<file path="src/rtl/neuron_frame_loader.sv">
// Serial pixel loader for a 49-input floating-point neuron.
// Accepts unsigned pixels over valid/ready and converts each one to IEEE-754
// single precision. A full frame is held as a stable parallel vector and
// strobed into the neuron. The loader then waits out the neuron's fixed
// pipeline latency and captures its output as a qualified result.
module neuron_frame_loader #(
    parameter int N_INPUTS       = 49,
    parameter int PIX_W          = 8,
    parameter int NEURON_LATENCY = 6
) (
    input  logic                     clk,
    input  logic                     rst,
    input  logic                     pix_valid,
    output logic                     pix_ready,
    input  logic [PIX_W-1:0]         pix_data,
    input  logic                     pix_last,
    output logic [N_INPUTS-1:0][31:0] vec_out,
    output logic                     vec_valid,
    input  logic [31:0]              neuron_out,
    output logic [31:0]              result,
    output logic                     result_valid,
    output logic                     frame_err
);

    localparam int                CNT_W    = $clog2(N_INPUTS);
    localparam logic [CNT_W-1:0]  LAST_IDX = CNT_W'(N_INPUTS - 1);
    localparam logic [5:0]        LAT_INIT = 6'(NEURON_LATENCY - 1);

    typedef enum logic [1:0] {
        S_LOAD  = 2'd0,
        S_ISSUE = 2'd1,
        S_WAIT  = 2'd2
    } state_t;

    state_t           state;
    logic [CNT_W-1:0] cnt;
    logic [5:0]       lat;
    logic             accept;

    // Exact unsigned-to-float conversion. Any pixel of 24 bits or fewer fits
    // the 24-bit significand, so no rounding is ever needed.
    function automatic logic [31:0] to_float(input logic [PIX_W-1:0] v);
        logic [4:0]  p;
        logic [23:0] sig;
        // NOTE: every local gets a value before any conditional use, so no
        // storage is implied when this is evaluated combinationally.
        p = 5'd0;
        for (int i = 0; i < PIX_W; i++) begin
            if (v[i]) p = 5'(i);
        end
        sig = 24'(v) << (5'd23 - p);
        if (v == '0) return 32'h0000_0000;
        return {1'b0, 8'd127 + {3'b000, p}, sig[22:0]};
    endfunction

    // Pixels are only taken in LOAD, and never while reset is held.
    assign pix_ready = (state == S_LOAD) && !rst;
    assign accept    = pix_valid && pix_ready;

    // Frame FSM: load pixels, issue the vector, wait out the neuron latency.
    always_ff @(posedge clk or posedge rst) begin
        if (rst) begin
            // NOTE: vec_out is a register bank driven straight into the
            // neuron, so it is cleared on reset rather than left undefined.
            state        <= S_LOAD;
            cnt          <= '0;
            lat          <= '0;
            vec_out      <= '0;
            vec_valid    <= 1'b0;
            result       <= '0;
            result_valid <= 1'b0;
            frame_err    <= 1'b0;
        end else begin
            // NOTE: non-blocking assignments throughout, so every branch
            // below sees the values from before this clock edge.
            vec_valid    <= 1'b0;
            result_valid <= 1'b0;
            frame_err    <= 1'b0;
            case (state)
                S_LOAD: begin
                    if (accept) begin
                        vec_out[cnt] <= to_float(pix_data);
                        if (cnt == LAST_IDX) begin
                            // Full frame: issue it even if pix_last was missing.
                            cnt       <= '0;
                            state     <= S_ISSUE;
                            vec_valid <= 1'b1;
                            frame_err <= !pix_last;
                        end else if (pix_last) begin
                            // Early last: drop the partial frame and restart.
                            cnt       <= '0;
                            frame_err <= 1'b1;
                        end else begin
                            cnt <= cnt + 1'b1;
                        end
                    end
                end
                S_ISSUE: begin
                    lat   <= LAT_INIT;
                    state <= S_WAIT;
                end
                S_WAIT: begin
                    if (lat == 6'd0) begin
                        result       <= neuron_out;
                        result_valid <= 1'b1;
                        state        <= S_LOAD;
                    end else begin
                        lat <= lat - 1'b1;
                    end
                end
                default: state <= S_LOAD;
            endcase
        end
    end

endmodule
</file>
<file path="config.mk">
export PLATFORM = ihp-sg13g2
export DESIGN_NAME = neuron_frame_loader
export DESIGN_NICKNAME = d
export VERILOG_FILES = /design/src/rtl/neuron_frame_loader.sv
export SDC_FILE = /design/constraint.sdc
export NUM_CORES = 1
export LEC_CHECK = 0
export BUFFER_PORTS_ARGS = -buffer_cell sg13g2_buf_1
export CAP_MARGIN = 0
export CELL_PAD_IN_SITES_DETAIL_PLACEMENT = 0
export CELL_PAD_IN_SITES_GLOBAL_PLACEMENT = 1
export CORE_AREA = 18 18 552 555
export CTS_BUF_LIST = sg13g2_buf_16
export CTS_CLUSTER_DIAMETER = 150
export DETAILED_ROUTE_END_ITERATION = 10
export DIE_AREA = 0 0 570 573
export PLACE_DENSITY = 0.63
export SETUP_SLACK_MARGIN = 0.1
export SYNTH_ARGS = -nofsm -noshare
export SYNTH_HDL_FRONTEND = slang
export SYNTH_SLANG_ARGS = --single-unit
</file>
<file path="constraint.sdc">
create_clock -name clk -period 18.1 [get_ports clk]
set_input_delay 3.62 -clock clk [delete_from_list [all_inputs] [get_ports clk]]
set_output_delay 3.62 -clock clk [all_outputs]
set_load 0.05 [all_outputs]
</file>
==> results of run 1 <==
==> state kept, by name, summed over array words and instances, names as in the netlist <==
name          count
vec_valid         1
state             2
lat               6
frame_err         1
cnt               6
result_valid      1
vec_out         588
result           32
==> metal layers <==
| layer | vias to the layer above | routed length [um] |
|---|---|---|
| Metal2 | 12200 | 93400 |
| Metal5 | - | 1 |
| Metal4 | 2 | 3410 |
| Metal1 | 12700 | - |
| Metal3 | 343 | 102000 |
==> kinds of logic after synthesis <==
family                 synth area share (%)
multiplexers                           1.06
buffers and inverters                  19.9
AND/OR/NAND/NOR                        11.9
XOR/XNOR                             0.0249
flip-flops                             53.6
AO/OA/AOI/OAI                          13.5
other                                0.0125
==> worst max-delay path: cells and delay by family <==
family / cells / cell delay (ns)
AND/OR/NAND/NOR: 1 / 0.08
buffers and inverters: 2 / 0.31
==> cells in the final DEF (no fill, tap or decap), types with 39 or more instances in the layout <==
cell type and instances:
a221oi_1 101, buf_16 114, a22oi_1 56, nand2_1 558, nor2_1 155, o21ai_1 614, nor3_1 39, inv_1 60
buf_1 1247, tielo 833, dfrbpq_1 637
==> per-stage QoR <==
step	power (W)	cells	utilization (%)	setup WS, ns	cell area (um^2)
CTS	0.00418	4609	23.7	10.48	67300
detailed placement	0.00278	4486	21.8	10.48	62100
finish	0.00418	4611	23.7	10.47	67300
global placement	0.00278	4486	21.8	10.49	62100
floorplan	0.00271	4583	-	3.59	64300
global route	0.00429	4609	23.7	10.46	67300
==> area by class of cell <==
class | count | share of cell area [%]
antenna | 2 | 0.0162
clock buffer | 114 | 7.68
clock inverter | 9 | 0.111
inverter | 61 | 0.499
multi-input combinational | 1708 | 22.9
sequential | 637 | 46.4
tie | 833 | 8.98
timing repair buffer | 1247 | 13.4
==> worst max-delay path by stage <==
| stage | depth (start not counted) | endpoint | start | slack [ns] |
|---|---|---|---|---|
| 2_1_floorplan | 1 | cnt[0] | rst | 3.59 |
| 3_3_place_gp | 3 | pix_ready | rst | 10.49 |
| 3_5_place_dp | 3 | pix_ready | rst | 10.48 |
| 4_1_cts | 3 | pix_ready | rst | 10.48 |
| 5_1_grt | 3 | pix_ready | rst | 10.46 |
| 6_report | 3 | pix_ready | rst | 10.47 |
==> power by group through the flow <==
stage	logic (W)	registers, W	clock network (W)
finish	0.000659	0.00211	0.00141
global route	0.000701	0.00212	0.00146
CTS	0.000655	0.00211	0.00141
detailed placement	0.000654	0.00213	0
global placement	0.000653	0.00213	0
floorplan	0.000341	0.00237	0
==> impl_metrics.csv, run 1 <==
group,metric,value,unit
final_layout,regArea,31200,um^2
synth,synth-seq-area-share,53.6,%
min_path,hp-class,"flop to flop",
setup_path,crit_top_cell,"buf_1",
die,num_rows,141,
min_path,min_from,"vec_out[1429]",
route,drc,0,
synth,synthCells,3751,
route,wl,199000,um
timing,relSlewSlack,53.5,%
synth,synth-seq-cells,637,
timing,fmax,0.131,GHz
route,vias,25200,
placement,port-buffer-count,814,
placement,hpwlAfterDp,167000,um
setup_path,crit_slowest_cell,"buf_1",
synth,synth_area,58200,um^2
final_layout,final_nets,4632,
power_and_ir_drop,p_leak,13900,nW
setup_path,cpPeakStageDelay,0.22,ns
synth,synth_cell_type_count,37,
grt,grtUsagemetal4,0.156,%
timing,finalSetupViolCount,0,
final_layout,multiInputGateArea,15400,um^2
timing,rsz0062_at_grt,"false",
min_path,min_to,"vec_out[1429]",
setup_path,worstReg2RegStart,"cnt[4]",
timing,final.min_clock_period,7.63,ns
setup_path,crit_arrival,4.01,ns
outcome,status,"complete, but fails checks",
setup_path,path_max_fanout,4,
synth,synth.most_common_cell,"buf_1",
min_path,worstHoldPathCells,2,
route,drt.antenna.violating_nets,0,
synth,synth_common_cells,"buf_1, dfrbpq_1, o21ai_1, nand2_1, nor2_1",
final_layout,drive_gt1_share,3.32,%
final_layout,fillCellCount,19600,
clock_tree,postCtsSetupRepairBufs,0,
outcome,failed_checks,"max-fanout violations",
setup_path,reg2reg_to,"vec_out[275]",
timing,finalSetupTns,0,ns
timing,worst_pin_slew,1.17,ns
setup_path,rr_worst_depth,11,
setup_path,critical_path_class,"primary input to output pin",
die,pin_count,1648,
power_and_ir_drop,power_frac_comb,15.8,%
timing,fin_skew,0.0119,ns
setup_path,worstPathRequired,14.48,ns
synth,yosys_warnings,1,
synth,yosys.area.top_type_share,53.6,%
grt,metal2_usage,15.8,%
die,die_area,327000,um^2
route,dr.first_iter.drc_count,1543,
power_and_ir_drop,p_int,0.00306,W
clock_tree,cts_resized,0,
power_and_ir_drop,power.switching,0.00110,W
clock_tree,root_buffer,"buf_16",
timing,holdWs,0.278,ns
grt,grt_use_total,7.45,%
clock_tree,clkTransAtPathRegs,0.02,ns
setup_path,crit_chain,"buf_1, nor2_1, buf_1",
grt,grt_overflow,0,
grt,grt_pass1_wl,263000,um
route,wl_per_cell,43.1,um
die,die_h,573,um
final_layout,area.growth.synth_to_final,15.6,%
grt,grt_max_degree,17,
clock_tree,clock_latency,0.36,ns
power_and_ir_drop,p_per_area,62.1,nW/um^2
timing,drv_fanout,1,
power_and_ir_drop,clockPowerShare,33.6,%
placement,gp_congestion,0.630,
power_and_ir_drop,ir_worst_vdd,3090,uV
setup_path,r2r_setup_slack,15.85,ns
clock_tree,cts_sinks,637,
grt,grt_use_metal3,14.0,%
setup_path,cp-start-kind,"primary input",
synth,synthFlopType,"dfrbpq_1",
die,start_util,20.5,%
clock_tree,ctsHoldBuffers,0,
die,tap_cells,0,
grt,grt_pass1_vias,26700,
clock_tree,htreeDepth,4,
clock_tree,cts_buffers,100,
synth,post-synth-top-area-cell,"dfrbpq_1",
timing,slew_violations,0,
die,core_area,284000,um^2
clock_tree,cts_buffer_depth,3,
setup_path,cp-end-kind,"output pin",
route,dr.pass1.iters,4,
synth,synthTopCellsByArea,"dfrbpq_1, buf_1, o21ai_1",
die,die-width,570,um
power_and_ir_drop,pwr-share-seq,50.6,%
job,drv_cap,0,
synth,syn_area_per_cell,15.5,um^2
clock_tree,cts_tree,"built",
timing,hold_viol,0,
grt,grt_busiest_layer,"Metal2",
timing,finalCritPeriodShare,42.1,%
power_and_ir_drop,p_sw_share,26.3,%
route,routed_via_density,5.47,
grt,antenna_found_initial,2,
No activity file was read; power rests on OpenSTA's default activity.
==> inputs of run 2 (changes only) <==
--- a/config.mk
+++ b/config.mk
@@ -14,7 +14,7 @@
 export CTS_CLUSTER_DIAMETER = 150
 export DETAILED_ROUTE_END_ITERATION = 10
 export DIE_AREA = 0 0 570 573
-export PLACE_DENSITY = 0.63
+export PLACE_DENSITY = 0.65
 export SETUP_SLACK_MARGIN = 0.1
 export SYNTH_ARGS = -nofsm -noshare
 export SYNTH_HDL_FRONTEND = slang
==> constraint.sdc (replaced) <==
create_clock -name clk -period 6.41 [get_ports clk]
set_input_delay 1.282 -clock clk [delete_from_list [all_inputs] [get_ports clk]]
set_output_delay 1.282 -clock clk [all_outputs]
set_load 0.05 [all_outputs]
==> impl_metrics.csv, run 2 (synthesized netlist as in run 1, its figures left out) <==
group,metric,value,unit
outcome,status,"complete, but fails checks",
outcome,failed_checks,"max-fanout violations",
timing,hold_viol,0,
clock_tree,root_buffer,"buf_16",
power_and_ir_drop,p_sw_share,26.3,%
final_layout,regMostFlops,"vec_out",
timing,worst_pin_slew,1.16,ns
timing,finalSetupViolCount,0,
setup_path,path_max_fanout,8,
final_layout,drive_gt1_share,3.41,%
route,dr.pass1.iters,5,
timing,slew_violations,0,
grt,grt_use_total,7.55,%
final_layout,layout_common_cells,"buf_1, tielo, dfrbpq_1",
clock_tree,clock_latency,0.41,ns
clock_tree,postCtsSetupRepairBufs,0,
grt,grt_pass1_wl,266000,um
timing,finalSetupTns,0,ns
timing,holdWs,0.275,ns
setup_path,cp-end-kind,"flop",
final_layout,layout_commonest_cell,"buf_1",
placement,place_ws,2.49,ns
die,die-width,570,um
die,num_rows,141,
route,routed_via_density,5.58,
timing,worst_slack,2.95,ns
final_layout,area.growth.synth_to_final,15.8,%
placement,hpwlAfterDp,170000,um
timing,rsz0062_at_grt,"false",
grt,grt_max_degree,17,
power_and_ir_drop,power.switching,0.00311,W
setup_path,cp-start-kind,"primary input",
setup_path,crit_arrival,3.70,ns
power_and_ir_drop,p_leak,13900,nW
route,drc,0,
power_and_ir_drop,p_int,0.00869,W
route,dr_wl_metal3,102000,um
route,metal2_length,94400,um
power_and_ir_drop,p_per_area,175,nW/um^2
clock_tree,cts_buffers,101,
grt,grt_pass1_vias,26800,
die,pin_count,1648,
die,die_h,573,um
min_path,min_from,"vec_out[241]",
clock_tree,cts_sinks,637,
die,start_util,20.5,%
final_layout,final_nets,4634,
final_layout,largest_registers,"vec_out (588), result (32)",
power_and_ir_drop,power_frac_comb,15.8,%
timing,drv_fanout,2,
die,core_area,284000,um^2
setup_path,crit_start,"pix_data[2]",
timing,relSlewSlack,53.8,%
min_path,hp-class,"flop to flop",
timing,fmax,0.289,GHz
placement,port-buffer-count,814,
timing,final.min_clock_period,3.46,ns
route,vias,25700,
route,wl_per_cell,43.6,um
final_layout,largest_register_ffs,588,
setup_path,worstPathRequired,6.65,ns
job,drv_cap,0,
die,die_area,327000,um^2
power_and_ir_drop,ir_worst_vdd,2580,uV
setup_path,worstReg2RegStart,"state[0]",
timing,fin_skew,0.0572,ns
clock_tree,cts_tree,"built",
die,tap_cells,0,
route,wl,201000,um
route,metal4_length,4650,um
clock_tree,cts_buffer_depth,3,
clock_tree,ctsHoldBuffers,0,
route,drt.antenna.violating_nets,0,
clock_tree,clkTransAtPathRegs,0.02,ns
timing,finalCritPeriodShare,54.0,%
power_and_ir_drop,clockPowerShare,33.7,%
grt,grt_overflow,0,
route,dr.first_iter.drc_count,1615,
grt,antenna_found_initial,8,
clock_tree,cts_resized,0,
clock_tree,htreeDepth,4,
placement,gp_congestion,0.629,
power_and_ir_drop,pwr-share-seq,50.5,%
setup_path,critical_path_class,"primary input to flop",
[run 2: cell types whose count changed in the layout (fill, tap and decap cells not counted), sizes merged]
cell,before,now
antennanp,2,3
buf,1361,1364
inv,70,68
[run 2: power by group through the flow]
stage	Combinational (W)	Sequential, W	Clock [W]
after floorplan	0.000961	0.00654	0
after global placement	0.00184	0.00601	0
after detailed placement	0.00185	0.00602	0
after CTS	0.00185	0.00597	0.00400
after global routing	0.00198	0.00600	0.00418
final	0.00187	0.00597	0.00398
[run 2: stage by stage]
stage | std cells | util, % | power (W) | area [um^2]
2_1_floorplan | 4583 | - | 0.00750 | 64300
3_3_place_gp | 4487 | 21.8 | 0.00785 | 62100
3_5_place_dp | 4487 | 21.8 | 0.00786 | 62100
4_1_cts | 4610 | 23.7 | 0.0118 | 67400
5_1_grt | 4610 | 23.7 | 0.0122 | 67400
6_report | 4613 | 23.7 | 0.0118 | 67400
[run 2: critical path, stage by stage]
cell and delay [ns]:
buf_1 0.21, nand2b_2 0.17, a21o_1 0.14, a21oi_1 0.25
a221oi_1 0.74, buf_1 0.37, buf_1 0.20, buf_1 0.21
o21ai_1 0.11
[run 2: area by class of cell]
| type | count | area (um^2) |
|---|---|---|
| clock inverter | 7 | 65.3 |
| antenna | 3 | 16.3 |
| timing repair buffer | 1248 | 9060 |
| tie | 833 | 6050 |
| sequential | 637 | 31200 |
| fill | 19700 | 217000 |
| clock buffer | 116 | 5260 |
| inverter | 61 | 341 |
| multi-input combinational | 1708 | 15400 |
[run 2: final timing paths]
path                           endpoint  slack, ns  depth (start not counted)
max in group asynchronous  vec_out[563]       3.44                          9
hold / removal             vec_out[241]       0.28                          2
setup reg to reg           vec_out[816]       4.03                         10
hold reg to reg            vec_out[241]       0.28                          2
setup / recovery           vec_out[244]       2.95                          9
min in group asynchronous  vec_out[469]       1.39                          3
[run 2: routing by layer]
layer,track usage [%],vias up,share of wire (%)
Metal1,-,12700,-
Metal2,16.1,12500,47
Metal3,14.0,525,51
Metal4,0.181,26,2.3
Metal5,0,-,0.080
==> inputs of run 3 (changes only) <==
--- a/config.mk
+++ b/config.mk
@@ -5,16 +5,17 @@
 export SDC_FILE = /design/constraint.sdc
 export NUM_CORES = 1
 export LEC_CHECK = 0
+export ABC_AREA = 1
 export BUFFER_PORTS_ARGS = -buffer_cell sg13g2_buf_1
 export CAP_MARGIN = 0
 export CELL_PAD_IN_SITES_DETAIL_PLACEMENT = 0
 export CELL_PAD_IN_SITES_GLOBAL_PLACEMENT = 1
-export CORE_AREA = 18 18 552 555
+export CORE_AREA = 18 18 543 546
 export CTS_BUF_LIST = sg13g2_buf_16
 export CTS_CLUSTER_DIAMETER = 150
 export DETAILED_ROUTE_END_ITERATION = 10
-export DIE_AREA = 0 0 570 573
-export PLACE_DENSITY = 0.65
+export DIE_AREA = 0 0 561 564
+export PLACE_DENSITY = 0.64
 export SETUP_SLACK_MARGIN = 0.1
 export SYNTH_ARGS = -nofsm -noshare
 export SYNTH_HDL_FRONTEND = slang
==> constraint.sdc (replaced) <==
create_clock -name clk -period 3.1 [get_ports clk]
set_input_delay 0.62 -clock clk [delete_from_list [all_inputs] [get_ports clk]]
set_output_delay 0.62 -clock clk [all_outputs]
set_load 0.05 [all_outputs]
==> impl_metrics.csv, run 3 <==
group,metric,value,unit
placement,gp_congestion,0.623,
timing,final.min_clock_period,2.18,ns
clock_tree,cts_buffers,100,
clock_tree,ctsHoldBuffers,0,
route,metal4_length,2000,um
timing,finalSetupViolCount,0,
timing,slew_violations,0,
synth,post-synth-top-area-cell,"dfrbpq_1",
route,routed_via_density,5.07,
final_layout,area.growth.synth_to_final,18.4,%
placement,port-buffer-count,814,
min_path,hp-class,"flop to flop",
die,die_h,564,um
final_layout,largest_register_ffs,588,
final_layout,final_nets,4423,
synth,synth_common_cells,"buf_1, dfrbpq_1, nor2_1, a21oi_1, nand2_1",
final_layout,drive_gt1_share,6.05,%
synth,yosys_warnings,1,
die,num_rows,139,
power_and_ir_drop,p_leak,13500,nW
synth,synthTopCellsByArea,"dfrbpq_1, buf_1, a21oi_1",
timing,fmax,0.459,GHz
clock_tree,cts_resized,0,
clock_tree,cts_tree,"built",
clock_tree,clkTransAtPathRegs,0.03,ns
route,wl,176000,um
clock_tree,htreeDepth,4,
synth,synthCells,3429,
grt,grt_pass1_vias,23800,
synth,synth_cell_type_count,29,
clock_tree,cts_sinks,637,
timing,worst_pin_slew,0.538,ns
setup_path,critical_path_class,"primary input to flop",
setup_path,crit_arrival,2.40,ns
placement,place_ws,0.490,ns
job,drv_cap,0,
power_and_ir_drop,ir_worst_vdd,7470,uV
timing,rsz0062_at_grt,"false",
timing,finalSetupTns,0,ns
power_and_ir_drop,p_total,0.0263,W
clock_tree,cts_buffer_depth,3,
outcome,failed_checks,"max-fanout violations",
die,core_area,276000,um^2
route,dr.pass1.iters,4,
synth,synth-seq-cells,637,
final_layout,largest_registers,"vec_out (588), result (32)",
final_layout,regMostFlops,"vec_out",
setup_path,worstPathRequired,3.32,ns
route,drt.antenna.violating_nets,0,
timing,fin_skew,0.0194,ns
route,vias,22300,
setup_path,cp-end-kind,"flop",
synth,synth_area,54700,um^2
route,dr.first_iter.drc_count,1075,
die,tap_cells,0,
placement,hpwlAfterDp,147000,um
grt,grt_max_degree,17,
power_and_ir_drop,p_per_area,406,nW/um^2
timing,worst_slack,0.923,ns
grt,grt_pass1_wl,233000,um
grt,grt_use_total,6.81,%
die,start_util,19.8,%
setup_path,path_max_fanout,8,
route,metal2_length,86300,um
final_layout,fin_util,23.5,%
clock_tree,postCtsSetupRepairBufs,0,
synth,syn_area_per_cell,16.0,um^2
die,die-width,561,um
final_layout,layout_common_cells,"buf_1, tielo, dfrbpq_1",
die,pin_count,1648,
route,drc,0,
route,top_layer,"Metal5",
route,dr_wl_metal3,87600,um
final_layout,layout_commonest_cell,"buf_1",
setup_path,cp-start-kind,"primary input",
synth,synth-seq-area-share,57.1,%
clock_tree,root_buffer,"buf_16",
synth,yosys.area.top_type_share,57.1,%
die,die_area,316000,um^2
timing,drv_fanout,1,
synth,synthFlopType,"dfrbpq_1",
timing,hold_viol,0,
timing,finalCritPeriodShare,70.2,%
route,wl_per_cell,40.0,um
clock_tree,clock_latency,0.36,ns
timing,relSlewSlack,78.5,%
grt,grt_overflow,0,
outcome,status,"complete, but fails checks",
grt,antenna_found_initial,3,
synth,synth.most_common_cell,"buf_1",
[run 3: cell type report]
cell class                      instances  area, um^2
Multi-Input combinational cell       1523       12700
Timing Repair Buffer                 1186        8880
Sequential cell                       637       31200
Clock inverter                          6        50.8
Tie cell                              833        6050
Inverter                               98         601
Antenna cell                            2        10.9
Fill cell                           19000      211000
Clock buffer                          115        5220
[run 3: path summary, 6_finish.rpt]
check                      depth (start not counted)            end  slack [ns]           from
min reg2reg                                        2  vec_out[1173]        0.29  vec_out[1173]
min                                                2  vec_out[1173]        0.29  vec_out[1173]
min in group asynchronous                          3  vec_out[1265]        0.74            rst
max                                               13   vec_out[432]        0.92            rst
max reg2reg                                       12   vec_out[432]        1.08       state[0]
max in group asynchronous                          6   vec_out[952]        1.53            rst
[run 3: per-stage QoR]
stage | cell area [um^2] | std cells | hold slack (ns)
floorplan | 60700 | 4261 | 0.265
global placement | 59500 | 4277 | 0.278
detailed placement | 59500 | 4277 | 0.283
CTS | 64700 | 4398 | 0.290
global route | 64700 | 4398 | 0.303
finish | 64700 | 4400 | 0.288
[run 3: cells by family after synthesis]
family / Yosys count / share of synthesized area, %
simple gates: 1022 / 14.4
mux: 32 / 1.06
buf+inv: 1268 / 19.7
other cells: 1 / 0.0133
compound gates: 469 / 7.84
flops: 637 / 57.1
[run 3: routing by layer]
layer	vias up	global-route usage [%]
Metal1	11500	-
Metal4	8	0.0373
Metal3	247	12.3
Metal2	10600	15.0
Metal5	-	0
[run 3: critical path: stages]
cell     delay [ns]
buf_1          0.12
nor3_2         0.11
nand2_1        0.27
nor2b_2        0.09
inv_2          0.06
nor2_1         0.11
inv_4          0.14
nor2_2         0.18
buf_1          0.21
buf_1          0.16
buf_1          0.17
nor2_1         0.07
a21oi_1        0.07
[run 3: report_power, final]
| part | internal, W | switching, W |
|---|---|---|
| Clock | 0.00539 | 0.00271 |
| Sequential | 0.0125 | 0.000453 |
| Combinational | 0.000776 | 0.00443 |
